File: config.mk
export PLATFORM = asap7
export DESIGN_NAME = sync_fifo_ctrl_flat
export DESIGN_NICKNAME = d
export VERILOG_FILES = /design/src/rtl/sync_fifo_ctrl_if.sv /design/src/rtl/sync_fifo_ctrl.sv /design/src/flat_wrapper.sv
export SDC_FILE = /design/constraint.sdc
export NUM_CORES = 1
export LEC_CHECK = 0
export ABC_AREA = 0
export BUFFER_PORTS_ARGS = -buffer_cell BUFx2_ASAP7_75t_R
export CORE_MARGIN = 1.5
export CORE_UTILIZATION = 45
export CORNER = BC
export CTS_CLUSTER_DIAMETER = 30
export CTS_CLUSTER_SIZE = 25
export DETAILED_ROUTE_END_ITERATION = 8
export PLACE_DENSITY = 0.71
export SETUP_SLACK_MARGIN = 5.0
export SLEW_MARGIN = 20
export SYNTH_ARGS = -nofsm -noshare
export SYNTH_HDL_FRONTEND = slang
export SYNTH_SLANG_ARGS = --single-unit
export TNS_END_PERCENT = 10
File: constraint.sdc
# times in ps, capacitances in fF
create_clock -name clk -period 400 [get_ports clk]
set_input_delay 60 -clock clk [delete_from_list [all_inputs] [get_ports clk]]
set_output_delay 60 -clock clk [all_outputs]
set_load 0.5 [all_outputs]
File: src/rtl/sync_fifo_ctrl_if.sv
// Producer/consumer handshake bundle for sync_fifo_ctrl.
// master drives requests and data; slave is the FIFO.
interface sync_fifo_ctrl_if #(
   parameter int DATA_WIDTH = 16,
   parameter int DEPTH      = 16
);
   localparam int CW = $clog2(DEPTH + 1);

   logic                  clear;
   logic                  w_en;
   logic [DATA_WIDTH-1:0] data_in;
   logic                  full;
   logic                  almost_full;
   logic                  r_en;
   logic [DATA_WIDTH-1:0] data_out;
   logic                  empty;
   logic                  almost_empty;
   logic [CW-1:0]         count;
   logic                  overflow;
   logic                  underflow;

   modport master (
      output clear,
      output w_en,
      output data_in,
      output r_en,
      input  full,
      input  almost_full,
      input  data_out,
      input  empty,
      input  almost_empty,
      input  count,
      input  overflow,
      input  underflow
   );

   modport slave (
      input  clear,
      input  w_en,
      input  data_in,
      input  r_en,
      output full,
      output almost_full,
      output data_out,
      output empty,
      output almost_empty,
      output count,
      output overflow,
      output underflow
   );
endinterface

File: src/rtl/sync_fifo_ctrl.sv
// Parametrised single-clock FIFO with thresholds, count,
// sticky error flags, flush and optional FWFT read mode.
module sync_fifo_ctrl #(
   parameter int DATA_WIDTH = 16,
   parameter int DEPTH      = 16,
   parameter int AF_THRESH  = DEPTH - 2,
   parameter int AE_THRESH  = 2,
   parameter int FWFT       = 0
) (
   input  logic            clk,
   input  logic            rst_n,
   sync_fifo_ctrl_if.slave bus
);
   localparam int CW = $clog2(DEPTH + 1);
   localparam int PW = $clog2(DEPTH);
   localparam logic [PW-1:0] PTR_LAST = PW'(DEPTH - 1);

   if (DEPTH < 2) begin : g_bad_depth
      $error("sync_fifo_ctrl: DEPTH must be >= 2");
   end
   if (AF_THRESH < 0 || AF_THRESH > DEPTH) begin : g_bad_af
      $error("sync_fifo_ctrl: AF_THRESH out of range");
   end
   if (AE_THRESH < 0 || AE_THRESH >= DEPTH) begin : g_bad_ae
      $error("sync_fifo_ctrl: AE_THRESH out of range");
   end
   if (FWFT != 0 && FWFT != 1) begin : g_bad_fwft
      $error("sync_fifo_ctrl: FWFT must be 0 or 1");
   end

   logic [DATA_WIDTH-1:0] mem [DEPTH];
   logic [PW-1:0]         wr_ptr;
   logic [PW-1:0]         rd_ptr;
   logic [CW-1:0]         cnt;
   logic                  ovf;
   logic                  udf;
   logic                  full_i;
   logic                  empty_i;
   logic                  wr_ok;
   logic                  rd_ok;

   function automatic logic [PW-1:0] ptr_inc(
      input logic [PW-1:0] p
   );
      return (p == PTR_LAST) ? '0 : p + 1'b1;
   endfunction

   assign full_i  = (cnt == CW'(DEPTH));
   assign empty_i = (cnt == '0);

   // acceptance uses pre-edge flags; clear masks both sides
   assign wr_ok = bus.w_en && !full_i && !bus.clear;
   assign rd_ok = bus.r_en && !empty_i && !bus.clear;

   always_ff @(posedge clk or negedge rst_n) begin
      if (!rst_n) begin
         wr_ptr <= '0;
         rd_ptr <= '0;
         cnt    <= '0;
         ovf    <= 1'b0;
         udf    <= 1'b0;
      end else if (bus.clear) begin
         wr_ptr <= '0;
         rd_ptr <= '0;
         cnt    <= '0;
         ovf    <= 1'b0;
         udf    <= 1'b0;
      end else begin
         if (wr_ok) wr_ptr <= ptr_inc(wr_ptr);
         if (rd_ok) rd_ptr <= ptr_inc(rd_ptr);
         unique case ({wr_ok, rd_ok})
            2'b10:   cnt <= cnt + 1'b1;
            2'b01:   cnt <= cnt - 1'b1;
            default: cnt <= cnt;
         endcase
         if (bus.w_en && full_i)  ovf <= 1'b1;
         if (bus.r_en && empty_i) udf <= 1'b1;
      end
   end

   always_ff @(posedge clk) begin
      if (wr_ok) mem[wr_ptr] <= bus.data_in;
   end

   if (FWFT == 1) begin : g_fwft
      // masked while empty so no stale word shows after reset/flush
      assign bus.data_out = empty_i ? '0 : mem[rd_ptr];
   end else begin : g_std
      logic [DATA_WIDTH-1:0] dout_q;

      always_ff @(posedge clk or negedge rst_n) begin
         if (!rst_n) begin
            dout_q <= '0;
         end else if (bus.clear) begin
            dout_q <= '0;
         end else if (rd_ok) begin
            dout_q <= mem[rd_ptr];
         end
      end

      assign bus.data_out = dout_q;
   end

   assign bus.full         = full_i;
   assign bus.empty        = empty_i;
   assign bus.almost_full  = (cnt >= CW'(AF_THRESH));
   assign bus.almost_empty = (cnt <= CW'(AE_THRESH));
   assign bus.count        = cnt;
   assign bus.overflow     = ovf;
   assign bus.underflow    = udf;
endmodule

File: src/flat_wrapper.sv
// flat-port wrapper written by rule: the top's interface ports become plain ports
module sync_fifo_ctrl_flat 
#(
   parameter int DATA_WIDTH = 16,
   parameter int DEPTH      = 16,
   parameter int AF_THRESH  = DEPTH - 2,
   parameter int AE_THRESH  = 2,
   parameter int FWFT       = 0
)
  (clk, rst_n, bus_clear, bus_w_en, bus_data_in, bus_r_en, bus_full, bus_almost_full, bus_data_out, bus_empty, bus_almost_empty, bus_count, bus_overflow, bus_underflow);
  sync_fifo_ctrl_if #(.DATA_WIDTH(DATA_WIDTH), .DEPTH(DEPTH)) bus_i ();
  input  logic clk;
  input  logic rst_n;
  input wire logic [$bits(bus_i.clear)-1:0] bus_clear;
  input wire logic [$bits(bus_i.w_en)-1:0] bus_w_en;
  input wire logic [$bits(bus_i.data_in)-1:0] bus_data_in;
  input wire logic [$bits(bus_i.r_en)-1:0] bus_r_en;
  output wire logic [$bits(bus_i.full)-1:0] bus_full;
  output wire logic [$bits(bus_i.almost_full)-1:0] bus_almost_full;
  output wire logic [$bits(bus_i.data_out)-1:0] bus_data_out;
  output wire logic [$bits(bus_i.empty)-1:0] bus_empty;
  output wire logic [$bits(bus_i.almost_empty)-1:0] bus_almost_empty;
  output wire logic [$bits(bus_i.count)-1:0] bus_count;
  output wire logic [$bits(bus_i.overflow)-1:0] bus_overflow;
  output wire logic [$bits(bus_i.underflow)-1:0] bus_underflow;
  assign bus_i.clear = bus_clear;
  assign bus_i.w_en = bus_w_en;
  assign bus_i.data_in = bus_data_in;
  assign bus_i.r_en = bus_r_en;
  assign bus_full = bus_i.full;
  assign bus_almost_full = bus_i.almost_full;
  assign bus_data_out = bus_i.data_out;
  assign bus_empty = bus_i.empty;
  assign bus_almost_empty = bus_i.almost_empty;
  assign bus_count = bus_i.count;
  assign bus_overflow = bus_i.overflow;
  assign bus_underflow = bus_i.underflow;
  sync_fifo_ctrl #(.DATA_WIDTH(DATA_WIDTH), .DEPTH(DEPTH), .AF_THRESH(AF_THRESH), .AE_THRESH(AE_THRESH), .FWFT(FWFT)) u_core (.clk(clk), .rst_n(rst_n), .bus(bus_i));
endmodule
Word level (Yosys, flattened, before mapping). Memories as Yosys holds them, arrays and structs flattened. Index checks and enable logic that the tools add are counted.

Flip-flop bits (word level): 31. RAM bits: 256. Input bits: 21. Output and inout bits: 27. Word-level logic and storage cells: 49. Memories: 1.

Add/sub/neg operators: 4. Magnitude comparators: 2. Eq/ne operators: 5. Multiplexer cells: 16. Reduce and logical (&&, ||, !) cells: 15.

Memory list: u_core.mem (depth 16, bits a word 16, read ports 1, clocked after memory_dff 0, wr ports 1, line sync_fifo_ctrl.sv:31) `logic [DATA_WIDTH-1:0] mem [DEPTH];`.

Operator list (count): 16-bit two-way mux (2); 4-bit two-way mux (6); 5-bit one-hot mux with 2 select lines (1); 4-bit by 1-bit adder with 4-bit output, second input constant (2); 4-bit == test, second input constant (2); 2-bit nonzero test (4); 1-bit logical AND (6); 1-bit two-way mux (6); 5-bit by 1-bit adder with 5-bit output, second input constant (1); 5-bit == test, second input constant (1); 5-bit by 4-bit >= comparator with 1-bit output, second input constant (1); 5-bit by 2-bit <= comparator with 1-bit output, second input constant (1); 5-bit zero test (1); 5-bit two-way mux (1); 5-bit by 1-bit subtractor with 5-bit output, second input constant (1); 1-bit zero test (3); 3-bit nonzero test (1); 2-bit by 1-bit == test with 1-bit output, second input constant (1); 2-bit == test, second input constant (1).

Longest topological paths before layout. Gate-level depths: netlist of the first run.

Word-level depth: 7. Gate-level depth with buffers: 12. Gate-level depth less buffers: 10.

Least setup slack after synthesis of the first run. No wires, ideal clock.

Kind: input to register. Start point: input bus_clear. End point: register u_core.cnt[3], in the netlist u_core.bus.count[3]. Library setup time: 14.6 ps. Arrival: 263.3 ps. Data required time: 385.4 ps. Setup slack: 122.0 ps. Stages on the path: 12. Path buffers: 2. Path through: BUFx2 INVx1 AND2x2 AND3x1 BUFx2 FAx1 INVx1 FAx1 AND3x1 AO221x1 AOI21x1 OR3x1.

Word-level cells in the longest chain between the ends: 5. Elaborated cells between the ends (all ways): 8. Those cells by class: eq/ne: 2; mux: 2; reduce/logical: 4.

Ends and longest elaborated chain: start: declaration (line flat_wrapper.sv:14) `input wire logic [$bits(bus_i.clear)-1:0] bus_clear;`; 1-bit zero test (line sync_fifo_ctrl.sv:52, sync_fifo_ctrl.sv:53); 1-bit logical AND (on tied branches) (line sync_fifo_ctrl.sv:53, sync_fifo_ctrl.sv:52); 2-bit by 1-bit == test with 1-bit output / 2-bit == test (equally long branches) (line sync_fifo_ctrl.sv:71) `unique case ({wr_ok, rd_ok})`; 5-bit one-hot mux with 2 select lines (line sync_fifo_ctrl.sv:71); 5-bit two-way mux (line sync_fifo_ctrl.sv:62) `end else if (bus.clear) begin`; end signal: assignment (line sync_fifo_ctrl.sv:72) `2'b10: cnt <= cnt + 1'b1;`; end signal: assignment (line sync_fifo_ctrl.sv:73) `2'b01: cnt <= cnt - 1'b1;`; end signal: assignment (line sync_fifo_ctrl.sv:74) `default: cnt <= cnt;`; end: declaration (line sync_fifo_ctrl.sv:34) `logic [CW-1:0] cnt;`.

Parallel ways exist; a longest one is shown, timed or not. A chain may end at the register's enable or synchronous reset.

Worst setup path after layout of the first run.
Start point: register u_core.cnt[3], in the netlist u_core.bus.count[3]. End point: memory u_core.mem[0][4].

Word-level cells in the longest chain between the ends: 6.

Ends and longest elaborated chain: 5-bit == test (line sync_fifo_ctrl.sv:48) `assign full_i = (cnt == CW'(DEPTH));`; 1-bit zero test (line sync_fifo_ctrl.sv:52) `assign wr_ok = bus.w_en && !full_i && !bus.clear;`; 1-bit logical AND (2 in series) (line sync_fifo_ctrl.sv:52); 1-bit two-way mux (line sync_fifo_ctrl.sv:82) `if (wr_ok) mem[wr_ptr] <= bus.data_in;`; 1-bit two-way mux (not written as such) (line sync_fifo_ctrl.sv:82); end: declaration (line sync_fifo_ctrl.sv:31).

No other way between the ends.

==> results of run 1 <==
-- layer usage --
layer  track usage [%]  share of wire (%)
M2                21.6                 42
M3                16.5                 46
M4                1.83                 10
M5                1.18                2.1
M6                   0                  0
M7                   0                  0
-- flip-flops by register name, indices dropped and copies added, names as in the netlist --
| signal | count |
|---|---|
| u_core.rd_ptr | 4 |
| u_core.bus.count | 5 |
| u_core.bus.data_out | 16 |
| u_core.bus.underflow | 1 |
| u_core.bus.overflow | 1 |
| u_core.wr_ptr | 4 |
| u_core.mem | 256 |
-- cells in the final DEF, fill, tap and decap left out, types with 9 or more instances in the layout --
| cell | n |
|---|---|
| NAND2x1 | 321 |
| OA211x2 | 64 |
| OR3x1 | 21 |
| OA21x2 | 141 |
| TIEHIx1 | 31 |
| DFFASRHQNx1 | 31 |
| AO21x1 | 137 |
| BUFx8 | 12 |
| AND2x2 | 22 |
| DFFHQNx1 | 256 |
| BUFx3 | 24 |
| BUFx2 | 55 |
| AO221x1 | 16 |
| AND4x1 | 9 |
| AND3x1 | 10 |
| INVx1 | 108 |
| NOR2x1 | 139 |
| OR4x1 | 24 |
| AO33x2 | 32 |
-- critical path, cell delays in order (launching register included) --
cell	delay, ps
DFFASRHQNx1	62
AND4x2	38
AOI211x1	66
AND5x1	44
BUFx3	31
NOR2x1	16
AO21x1	14
-- area by class of cell --
class / count / area [um^2]
fill: 2089 / 225
multi-input combinational: 963 / 92.8
sequential: 287 / 86.4
timing repair buffer: 78 / 6.47
inverter: 111 / 4.91
tap: 152 / 4.43
clock buffer: 22 / 2.92
tie: 31 / 1.36
clock inverter: 1 / 0.408
-- cell families (layout without fill, tap and decap cells) --
| logic type | count (synthesis) | in the layout |
|---|---|---|
| AND/OR/NAND/NOR | 556 | 556 |
| AO/OA/AOI/OAI | 403 | 403 |
| flip-flops | 287 | 287 |
| buffers and inverters | 234 | 212 |
| adder cells (fa/ha/maj) | 2 | 2 |
| XOR/XNOR | 2 | 2 |
| other | 1 | 31 |
-- through the flow --
step / hold slack [ps] / setup slack, ps / instances / util, %
2_1_floorplan: 42.3 / 122 / 1515 / -
3_3_place_gp: 44.6 / 92.9 / 1621 / 46.2
3_5_place_dp: 44.7 / 88.2 / 1621 / 46.2
4_1_cts: 8.34 / 104 / 1644 / 47.0
5_1_grt: 10.9 / 86.7 / 1645 / 47.0
6_report: 10.3 / 96.8 / 1645 / 47.0
-- path summary, 6_finish.rpt --
kind / startpoint / to / slack (ps) / cells past startpoint
max: u_core.bus.count[3]$_DFFE_PN0P_ / u_core.mem[0][4]$_DFFE_PP_ / 97 / 6
min: rst_n / u_core.bus.data_out[5]$_DFFE_PN0P_ / 10 / 2
min in group clk: bus_w_en / u_core.bus.overflow$_DFFE_PN0P_ / 14 / 3
max in group asynchronous: rst_n / u_core.bus.data_out[9]$_DFFE_PN0P_ / 350 / 2
min reg2reg: u_core.mem[15][12]$_DFFE_PP_ / u_core.mem[15][12]$_DFFE_PP_ / 45 / 2
max reg2reg: u_core.bus.count[3]$_DFFE_PN0P_ / u_core.mem[0][4]$_DFFE_PP_ / 97 / 6
-- power breakdown --
part / leakage (nW) / internal, mW / switching, mW / total (mW)
clock: 2.52 / 0.182 / 0.335 / 0.517
combinational: 85.8 / 0.482 / 0.506 / 0.988
sequential: 37.4 / 1.31 / 0.143 / 1.45
total: 126 / 1.97 / 0.983 / 2.96
==> run summary, run 1 <==
pin count of the biggest net entering global routing -> 68
Cell variety after synth -> 33
ANT nets after route -> 0
status -> finished, final reports clean
WL/cell -> 2.47 um
Initial Util -> 45.6%
post-synthesis sequential area ratio -> 44.7%
I/O Buffers -> 47
# IOs -> 48
Clock Tree Buf Depth -> 3
Vias -> 12765
Core Rows -> 76
CP Max Fanout -> 32
Resized cells post-CTS -> 0
fin nets -> 1510
global-route wire length before repair -> 6130 um
cell count after synthesis -> 1485
ys async rst share -> 10.8%
Remaining Overflow, GRT -> 0
Final Cell Area -> 200 um^2
fmax -> 3.30 GHz
Setup TNS -> 0 ps
Detailed Route Iter0 Violations -> 302
routability cong. -> 0.570
Compound-Gate Fraction of Synth Area -> 22.0%
# Max-Cap Violations -> 0
Core ar. -> 424 um^2
dpl hpwl -> 2510 um
# hold bufs at CTS -> 0
Post-synth top flop -> DFFHQNx1
area of the mapped netlist -> 193 um^2
M4 WL -> 422 um
CTS tree -> built
crit path kind -> register to register
Root Buffer -> BUFx4
Max VDD drop -> 6.47 mV
number of synthesized register bits -> 287
ranking of synthesized cells by area -> DFFHQNx1, NAND2x1, OA21x2
fraction of layout cells with a size suffix above 1 -> 24.8%
Worst EP required -> 460 ps
arrival time worst endpoint -> 363 ps
largest family of logic cells by synthesized area -> simple AND/OR/NAND/NOR gates
max_slew headroom -> 56.1%
Synth top area share -> 38.6%
Worst Hold Class -> primary input to async pin
total power draw -> 2.96 mW
Static Leakage -> 126 nW
Critical Path End Type -> register
Final Hold Fails -> 0
GRT Total Usage -> 8.43%
startpoint types -> register
max-slew violations -> 0
Post-synth top cells -> NAND2x1, DFFHQNx1, OA21x2
vias in the first global route -> 11192
H-tree depth -> 1
Setup Buffers After CTS -> 0
final setup vio count -> 0
Clock Latency Late Sink -> 70 ps
Setup Skew -> 6.57 ps
die span in x -> 23.7 um
length of the first detailed-routing pass in iterations -> 6
Mean Syn Cell Area -> 0.130 um^2
cell taking the most area after synthesis -> DFFHQNx1
Worst-path clk slew -> 25 ps
wire length on M2 -> 1690 um
CTS Buf Count -> 15
Tightest Pin Transition -> 141 ps
adder-cell share of the synthesized area -> 0.211%
CTS sink count -> 287
length of routed M3 wiring -> 1860 um
min Tclk post-route -> 303 ps
DR vias/cell -> 7.76
DRC violations left -> 0
RSZ-0062 raised after global routing -> false
P per Cell Area -> 14800 nW/um^2
Synth warnings -> 1
XOR/XNOR Fraction of Synth Area -> 0.166%
ant diodes -> 0
most frequent cell after synthesis -> NAND2x1
final cycle utilization of the critical path -> 75.8%
WL final -> 4060 um
instance area at placement -> 196 um^2
area growth from synthesis to layout -> 3.19%
die height -> 23.7 um
post-synthesis simple-gate area fraction -> 25.5%
die area -> 563 um^2
Power figures use the tool's default switching activity.
==> run 2, diff against run 1 <==
--- a/config.mk
+++ b/config.mk
@@ -5,7 +5,7 @@
 export SDC_FILE = /design/constraint.sdc
 export NUM_CORES = 1
 export LEC_CHECK = 0
-export ABC_AREA = 0
+export ABC_AREA = 1
 export BUFFER_PORTS_ARGS = -buffer_cell BUFx2_ASAP7_75t_R
 export CORE_MARGIN = 1.5
 export CORE_UTILIZATION = 45
@@ -13,7 +13,7 @@
 export CTS_CLUSTER_DIAMETER = 30
 export CTS_CLUSTER_SIZE = 25
 export DETAILED_ROUTE_END_ITERATION = 8
-export PLACE_DENSITY = 0.71
+export PLACE_DENSITY = 0.73
 export SETUP_SLACK_MARGIN = 5.0
 export SLEW_MARGIN = 20
 export SYNTH_ARGS = -nofsm -noshare
==> constraint.sdc (replaced) <==
# times in ps, capacitances in fF
create_clock -name clk -period 255 [get_ports clk]
set_input_delay 38.25 -clock clk [delete_from_list [all_inputs] [get_ports clk]]
set_output_delay 38.25 -clock clk [all_outputs]
set_load 0.5 [all_outputs]
==> run 2 against run 1 <==
- critical endpoint is now u_core.bus.count[3]$_DFFE_PN0P_
- combinational power grew 98%
- die area grew 6.5%
- first-iteration DRC count shrank 22%
==> run summary, run 2 <==
status -> finished, final reports clean
# IOs -> 48 (unchanged)
R2R depth -> 10 (+4)
routability cong. -> 0.559 (-1.9%)
I/O Buffers -> 47 (unchanged)
R2R Path Start -> u_core.bus.count[0]$_DFFE_PN0P_
WL/cell -> 2.41 um (-2.5%)
Final Hold Fails -> 0 (unchanged)
Mean Syn Cell Area -> 0.140 um^2 (+7.3%)
Post-synth top flop -> DFFHQNx1
Vias -> 12712 (-0.42%)
Tightest Pin Transition -> 120 ps (-20.6 ps)
fin nets -> 1549 (+2.6%)
most frequent cells in the layout -> NOR2x1, AOI21x1, DFFHQNx1
DR vias/cell -> 7.52 (-3.1%)
number of synthesized register bits -> 287 (unchanged)
Critical Path End Type -> register
max_slew headroom -> 62.5% (+6.4 points)
final cycle utilization of the critical path -> 95.7% (+20 points)
Synth warnings -> 1 (unchanged)
Remaining Overflow, GRT -> 0 (unchanged)
Worst EP required -> 307 ps (-153 ps)
die area -> 600 um^2 (+6.5%)
Worst-path clk slew -> 21 ps (-3 ps)
die span in x -> 24.5 um (+3.2%)
RSZ-0062 raised after global routing -> true
Detailed Route Iter0 Violations -> 237 (-22%)
Clock Tree Buf Depth -> 3 (unchanged)
DRC violations left -> 0 (unchanged)
ANT nets after route -> 0 (unchanged)
Max VDD drop -> 12.2 mV (+88%)
vias in the first global route -> 11815 (+5.6%)
ant diodes -> 0 (unchanged)
most frequent cell after synthesis -> NOR2x1
pin count of the biggest net entering global routing -> 71 (+4.4%)
post-synthesis sequential area ratio -> 41.6% (-3.1 points)
Reg-to-Reg End -> u_core.bus.count[3]$_DFFE_PN0P_
Initial Util -> 45.5% (-0.14 points)
Setup Skew -> 7.62 ps (+1.05 ps)
GRT Total Usage -> 8.31% (-0.12 points)
CTS Buf Count -> 15 (unchanged)
max reg flops -> 256 (unchanged)
arrival time worst endpoint -> 296 ps (-67 ps)
P per Cell Area -> 24300 nW/um^2 (+64%)
Static Leakage -> 143 nW (+14%)
# Max-Cap Violations -> 0 (unchanged)
Cell variety after synth -> 35 (+6.1%)
most common cell after layout, fill and taps aside -> NOR2x1
H-tree depth -> 1 (unchanged)
area growth from synthesis to layout -> 5.43%
fin util -> 47.9% (+0.88 points)
Critical Path Start -> u_core.bus.count[0]$_DFFE_PN0P_
max-slew violations -> 0 (unchanged)
global-route wire length before repair -> 6410 um (+4.5%)
WL final -> 4070 um (+0.22%)
length of the first detailed-routing pass in iterations -> 4 (-2)
FILL cells -> 2268 (+8.6%)
min Tclk post-route -> 244 ps (-59.1 ps)
Reg with most FFs -> u_core.mem
cell taking the most area after synthesis -> DFFHQNx1
CTS sink count -> 287 (unchanged)
Worst Hold Class -> primary input to async pin
ys async rst share -> 10.8% (unchanged)
Core Rows -> 79 (+3.9%)
Resized cells post-CTS -> 0 (unchanged)
crit path kind -> register to register
die height -> 24.5 um (+3.2%)
final setup vio count -> 0 (unchanged)
FF-to-FF setup slack -> 11 ps (-86 ps)
Core ar. -> 457 um^2 (+7.7%)
CTS tree -> built
Root Buffer -> BUFx8
startpoint types -> register
ranking of synthesized cells by area -> DFFHQNx1, AOI21x1, NOR2x1
Synth top area share -> 35.9% (-2.7 points)
total power draw -> 5.33 mW (+80%)
Post-synth top cells -> NOR2x1, AOI21x1, DFFHQNx1
cell count after synthesis -> 1486 (+0.067%)
fraction of layout cells with a size suffix above 1 -> 18.1% (-6.6 points)
dpl hpwl -> 2880 um (+15%)
area of the mapped netlist -> 208 um^2 (+7.4%)
Clock Latency Late Sink -> 67 ps (-4 ps)
Worst setup endpoint -> u_core.bus.count[3]$_DFFE_PN0P_
CP Max Fanout -> 6 (-81%)
fmax -> 4.10 GHz (+24%)
-- run 2: cell types whose count changed after synthesis, sizes merged, moves of 17 or more --
cell   previous run  this run
INV             111        62
OA211            64         0
OR4              24         1
OR2               2        19
AOI21             3       311
NAND2           322        59
OR3              21         0
OA21            141        44
AO33             32         0
OAI21             5        75
NAND3             0        19
AO21            137        82
NOR2            139       320
-- run 2: area by class of cell --
type | count | area, um^2 | area share, %
clock buffer | 22 | 4.88 | 2.23
clock inverter | 2 | 0.554 | 0.253
inverter | 62 | 2.87 | 1.31
multi-input combinational | 1005 | 107 | 48.7
sequential | 287 | 86.4 | 39.4
tap | 158 | 4.61 | 2.10
tie | 31 | 1.36 | 0.619
timing repair buffer | 124 | 11.8 | 5.38
-- run 2: worst min-delay path by stage --
stage	from	endpoint	cells after the start
2_1_floorplan	rst_n	u_core.bus.count[0]$_DFFE_PN0P_	0
3_3_place_gp	u_core.mem[12][7]$_DFFE_PP_	u_core.mem[12][7]$_DFFE_PP_	1
3_5_place_dp	u_core.mem[12][7]$_DFFE_PP_	u_core.mem[12][7]$_DFFE_PP_	1
4_1_cts	rst_n	u_core.bus.count[3]$_DFFE_PN0P_	2
5_1_grt	rst_n	u_core.bus.underflow$_DFFE_PN0P_	2
6_report	rst_n	u_core.bus.data_out[0]$_DFFE_PN0P_	2
-- run 2: timing repair --
action	CTS	global route
hold buffers	4	0
endpoints found under the hold margin	37	0
setup buffers	0	8
setup endpoints to repair	0	36
-- run 2: cell families (layout without fill, tap and decap cells) --
logic type	count (synthesis)	in the layout	synth area share, %
buf+inv	193	210	7.09
simple gates	450	450	20.8
other cells	1	31	0.0210
fa+ha+maj	2	2	0.196
compound gates	550	550	30.1
xor+xnor	3	3	0.231
flops	287	287	41.6
-- run 2: power by group --
part           internal (mW)  switching (mW)
Combinational          0.823            1.13
Clock                  0.530           0.591
Sequential              2.06           0.186
-- run 2: worst max-delay path, stage by stage, from the launching register on --
cell and delay (ps):
DFFASRHQNx1 50, NAND2x2 24, NOR2x2 11, AOI21x1 13, NOR2x1 15, FAx1 18
INVx1 19, FAx1 21, XNOR2x2 28, XOR2x2 20, OAI22x1 10
-- run 2: per-stage QoR --
| step | std cells | TNS (ps) | worst slack [ps] | hold WS [ps] | area (um^2) |
|---|---|---|---|---|---|
| finish | 1691 | 0 | 10.9 | 0.197 | 219 |
| global route | 1691 | 0 | 1.15 | 2.39 | 219 |
| CTS | 1683 | 0 | 5.34 | 1.89 | 218 |
| detailed placement | 1655 | 0 | 7.66 | 35.5 | 213 |
| global placement | 1655 | 0 | 10.7 | 35.0 | 213 |
| floorplan | 1516 | -21.7 | -18.6 | 21.3 | 209 |
-- run 2: metal layers --
layer	global-route usage, %	routed length, um	vias up
M3	17.6	2050	551
M6	0	0	0
M7	0	0	-
M2	20.0	1550	7188
M4	1.28	395	35
M5	1.27	79	0
M1	-	-	4938
==> run 3, diff against run 2 <==
--- a/config.mk
+++ b/config.mk
@@ -8,12 +8,13 @@
 export ABC_AREA = 1
 export BUFFER_PORTS_ARGS = -buffer_cell BUFx2_ASAP7_75t_R
 export CORE_MARGIN = 1.5
-export CORE_UTILIZATION = 45
+export CORE_UTILIZATION = 30
 export CORNER = BC
 export CTS_CLUSTER_DIAMETER = 30
 export CTS_CLUSTER_SIZE = 25
 export DETAILED_ROUTE_END_ITERATION = 8
-export PLACE_DENSITY = 0.73
+export HOLD_SLACK_MARGIN = 15.0
+export PLACE_DENSITY_LB_ADDON = 0.25
 export SETUP_SLACK_MARGIN = 5.0
 export SLEW_MARGIN = 20
 export SYNTH_ARGS = -nofsm -noshare
==> run 3 against run 2 <==
- sequential cell count is the same
- clock skew grew 0.75 ps
- sequential power is essentially flat
- largest power group unchanged
- largest cell class unchanged
- non-clock buffer count grew 18
- fmax shrank 2.6%
==> run summary, run 3 (synthesis gave the netlist of run 2 again) <==
Tightest Pin Transition -> 125 ps (+5.26 ps)
Worst-path clk slew -> 16 ps (-5 ps)
Critical Path End Type -> register
vias in the first global route -> 11705 (-0.93%)
slowest CP cell -> DFFASRHQNx1
routability cong. -> 0.533 (-4.6%)
most frequent cells in the layout -> NOR2x1, AOI21x1, DFFHQNx1
DR vias/cell -> 7.17 (-4.6%)
die height -> 29.3 um (+20%)
max-slew violations -> 0 (unchanged)
max_slew headroom -> 60.9% (-1.6 points)
max reg flops -> 256 (unchanged)
Worst EP required -> 304 ps (-3 ps)
Clock Latency Late Sink -> 69 ps (+3 ps)
Remaining Overflow, GRT -> 0 (unchanged)
dpl hpwl -> 3140 um (+9.2%)
CP Max Fanout -> 82 (+76)
die span in x -> 29.3 um (+20%)
status -> finished, final reports clean
most used cell, CP -> OAI21x1
Crit path largest cell delay -> 57 ps (+6 ps)
dpl cells -> 1742 (+5.3%)
ant diodes -> 0 (unchanged)
Post-Layout Cell Count -> 1796 (+6.2%)
Initial Util -> 30.2% (-15 points)
Core Rows -> 97 (+23%)
ANT nets after route -> 0 (unchanged)
fmax -> 3.99 GHz (-2.6%)
Final Cell Area -> 224 um^2 (+2.1%)
H-tree depth -> 1 (unchanged)
length of the first detailed-routing pass in iterations -> 3 (-1)
arrival time worst endpoint -> 300 ps (+3 ps)
P per Cell Area -> 24100 nW/um^2 (-0.92%)
worst hold margin -> 18.4 ps (+18.3 ps)
fin nets -> 1567 (+1.2%)
Static Leakage -> 145 nW (+1.5%)
# IOs -> 48 (unchanged)
min Tclk post-route -> 251 ps (+6.53 ps)
die area -> 860 um^2 (+43%)
global-route wire length before repair -> 7060 um (+10%)
hold path cells -> 4
FF-to-FF setup slack -> 4 ps (-7 ps)
Clock Tree Buf Depth -> 3 (unchanged)
startpoint types -> register
Worst Hold Class -> primary input to register
CP Cell Sequence -> INVx2 -> BUFx24 -> BUFx16f -> AO21x1 -> AOI21x1 -> OAI21x1 -> NAND2x1 -> OAI21x1 -> OAI21x1
Detailed Route Iter0 Violations -> 187 (-21%)
R2R depth -> 9 (-1)
CTS Buf Count -> 15 (unchanged)
most common cell after layout, fill and taps aside -> NOR2x1
Core ar. -> 689 um^2 (+51%)
Setup Skew -> 8.38 ps (+0.753 ps)
DRC violations left -> 0 (unchanged)
pin count of the biggest net entering global routing -> 90 (+27%)
Reg with most FFs -> u_core.mem
area growth from synthesis to layout -> 7.69%
Final Hold Fails -> 0 (unchanged)
Root Buffer -> BUFx8
final setup vio count -> 0 (unchanged)
I/O Buffers -> 47 (unchanged)
crit path kind -> register to register
GRT Total Usage -> 6.57% (-1.7 points)
CTS tree -> built
final cycle utilization of the critical path -> 98.3% (+2.6 points)
WL final -> 4720 um (+16%)
Vias -> 12886 (+1.4%)
WL/cell -> 2.63 um (+9.2%)
CTS sink count -> 287 (unchanged)
fraction of layout cells with a size suffix above 1 -> 19.2% (+1.1 points)
RSZ-0062 raised after global routing -> true
# Max-Cap Violations -> 0 (unchanged)
Max VDD drop -> 9.06 mV (-26%)
instance area at placement -> 216 um^2 (+1.4%)
-- run 3: final timing paths --
path | from | endpoint
max | u_core.rd_ptr[1]$_DFFE_PN0P_ | u_core.bus.data_out[0]$_DFFE_PN0P_
min in group asynchronous | rst_n | u_core.rd_ptr[0]$_DFFE_PN0P_
max in group asynchronous | rst_n | u_core.bus.data_out[10]$_DFFE_PN0P_
min reg2reg | u_core.mem[8][2]$_DFFE_PP_ | u_core.mem[8][2]$_DFFE_PP_
max reg2reg | u_core.rd_ptr[1]$_DFFE_PN0P_ | u_core.bus.data_out[0]$_DFFE_PN0P_
min | bus_data_in[8] | u_core.mem[5][8]$_DFFE_PP_
-- run 3: cell type report --
type | count | area, um^2
clock buffer | 24 | 5.03
timing repair buffer | 142 | 13.8
tie | 31 | 1.36
multi-input combinational | 1005 | 107
clock inverter | 2 | 0.554
fill | 3228 | 465
tap | 243 | 7.09
sequential | 287 | 86.4
inverter | 62 | 2.87
-- run 3: what timing repair did --
| action | in CTS | in global routing |
|---|---|---|
| setup buffers | 0 | 1 |
| hold buffers | 26 | 0 |
| resized for setup | 0 | 4 |
| hold endpoints to repair | 290 | 0 |
| setup endpoints to repair | 0 | 27 |
-- run 3: layer usage --
metal  GRT usage, %  part of all wire [%]  wire, um
M2             16.9                    46      2160
M3             13.2                    48      2250
M4            0.681                   4.8       228
M5             1.11                   1.8        83
M6                0                     0         0
M7                0                     0         0
-- run 3: per-stage QoR --
| stage | util, % | TNS [ps] | setup slack (ps) | total power [mW] |
|---|---|---|---|---|
| 3_3_place_gp | 31.3 | 0 | 14.0 | 4.29 |
| 6_report | 32.5 | 0 | 4.36 | 5.39 |
| 2_1_floorplan | - | -21.7 | -18.6 | 3.92 |
| 4_1_cts | 32.4 | 0 | 9.24 | 5.42 |
| 3_5_place_dp | 31.3 | 0 | 11.8 | 4.30 |
| 5_1_grt | 32.5 | 0 | 0.0860 | 5.58 |
-- run 3: critical path: cells and delay by family, from the launching register on --
family,cells,cell delay (ps)
buf+inv,3,58
compound gates,5,70
simple gates,1,13
flops,1,57
-- run 3: report_power, final --
| part | switching [mW] | internal [mW] | leakage, nW |
|---|---|---|---|
| registers | 0.193 | 2.06 | 35.9 |
| clock network | 0.608 | 0.541 | 5.05 |
| logic | 1.14 | 0.846 | 104 |
| total | 1.94 | 3.45 | 145 |
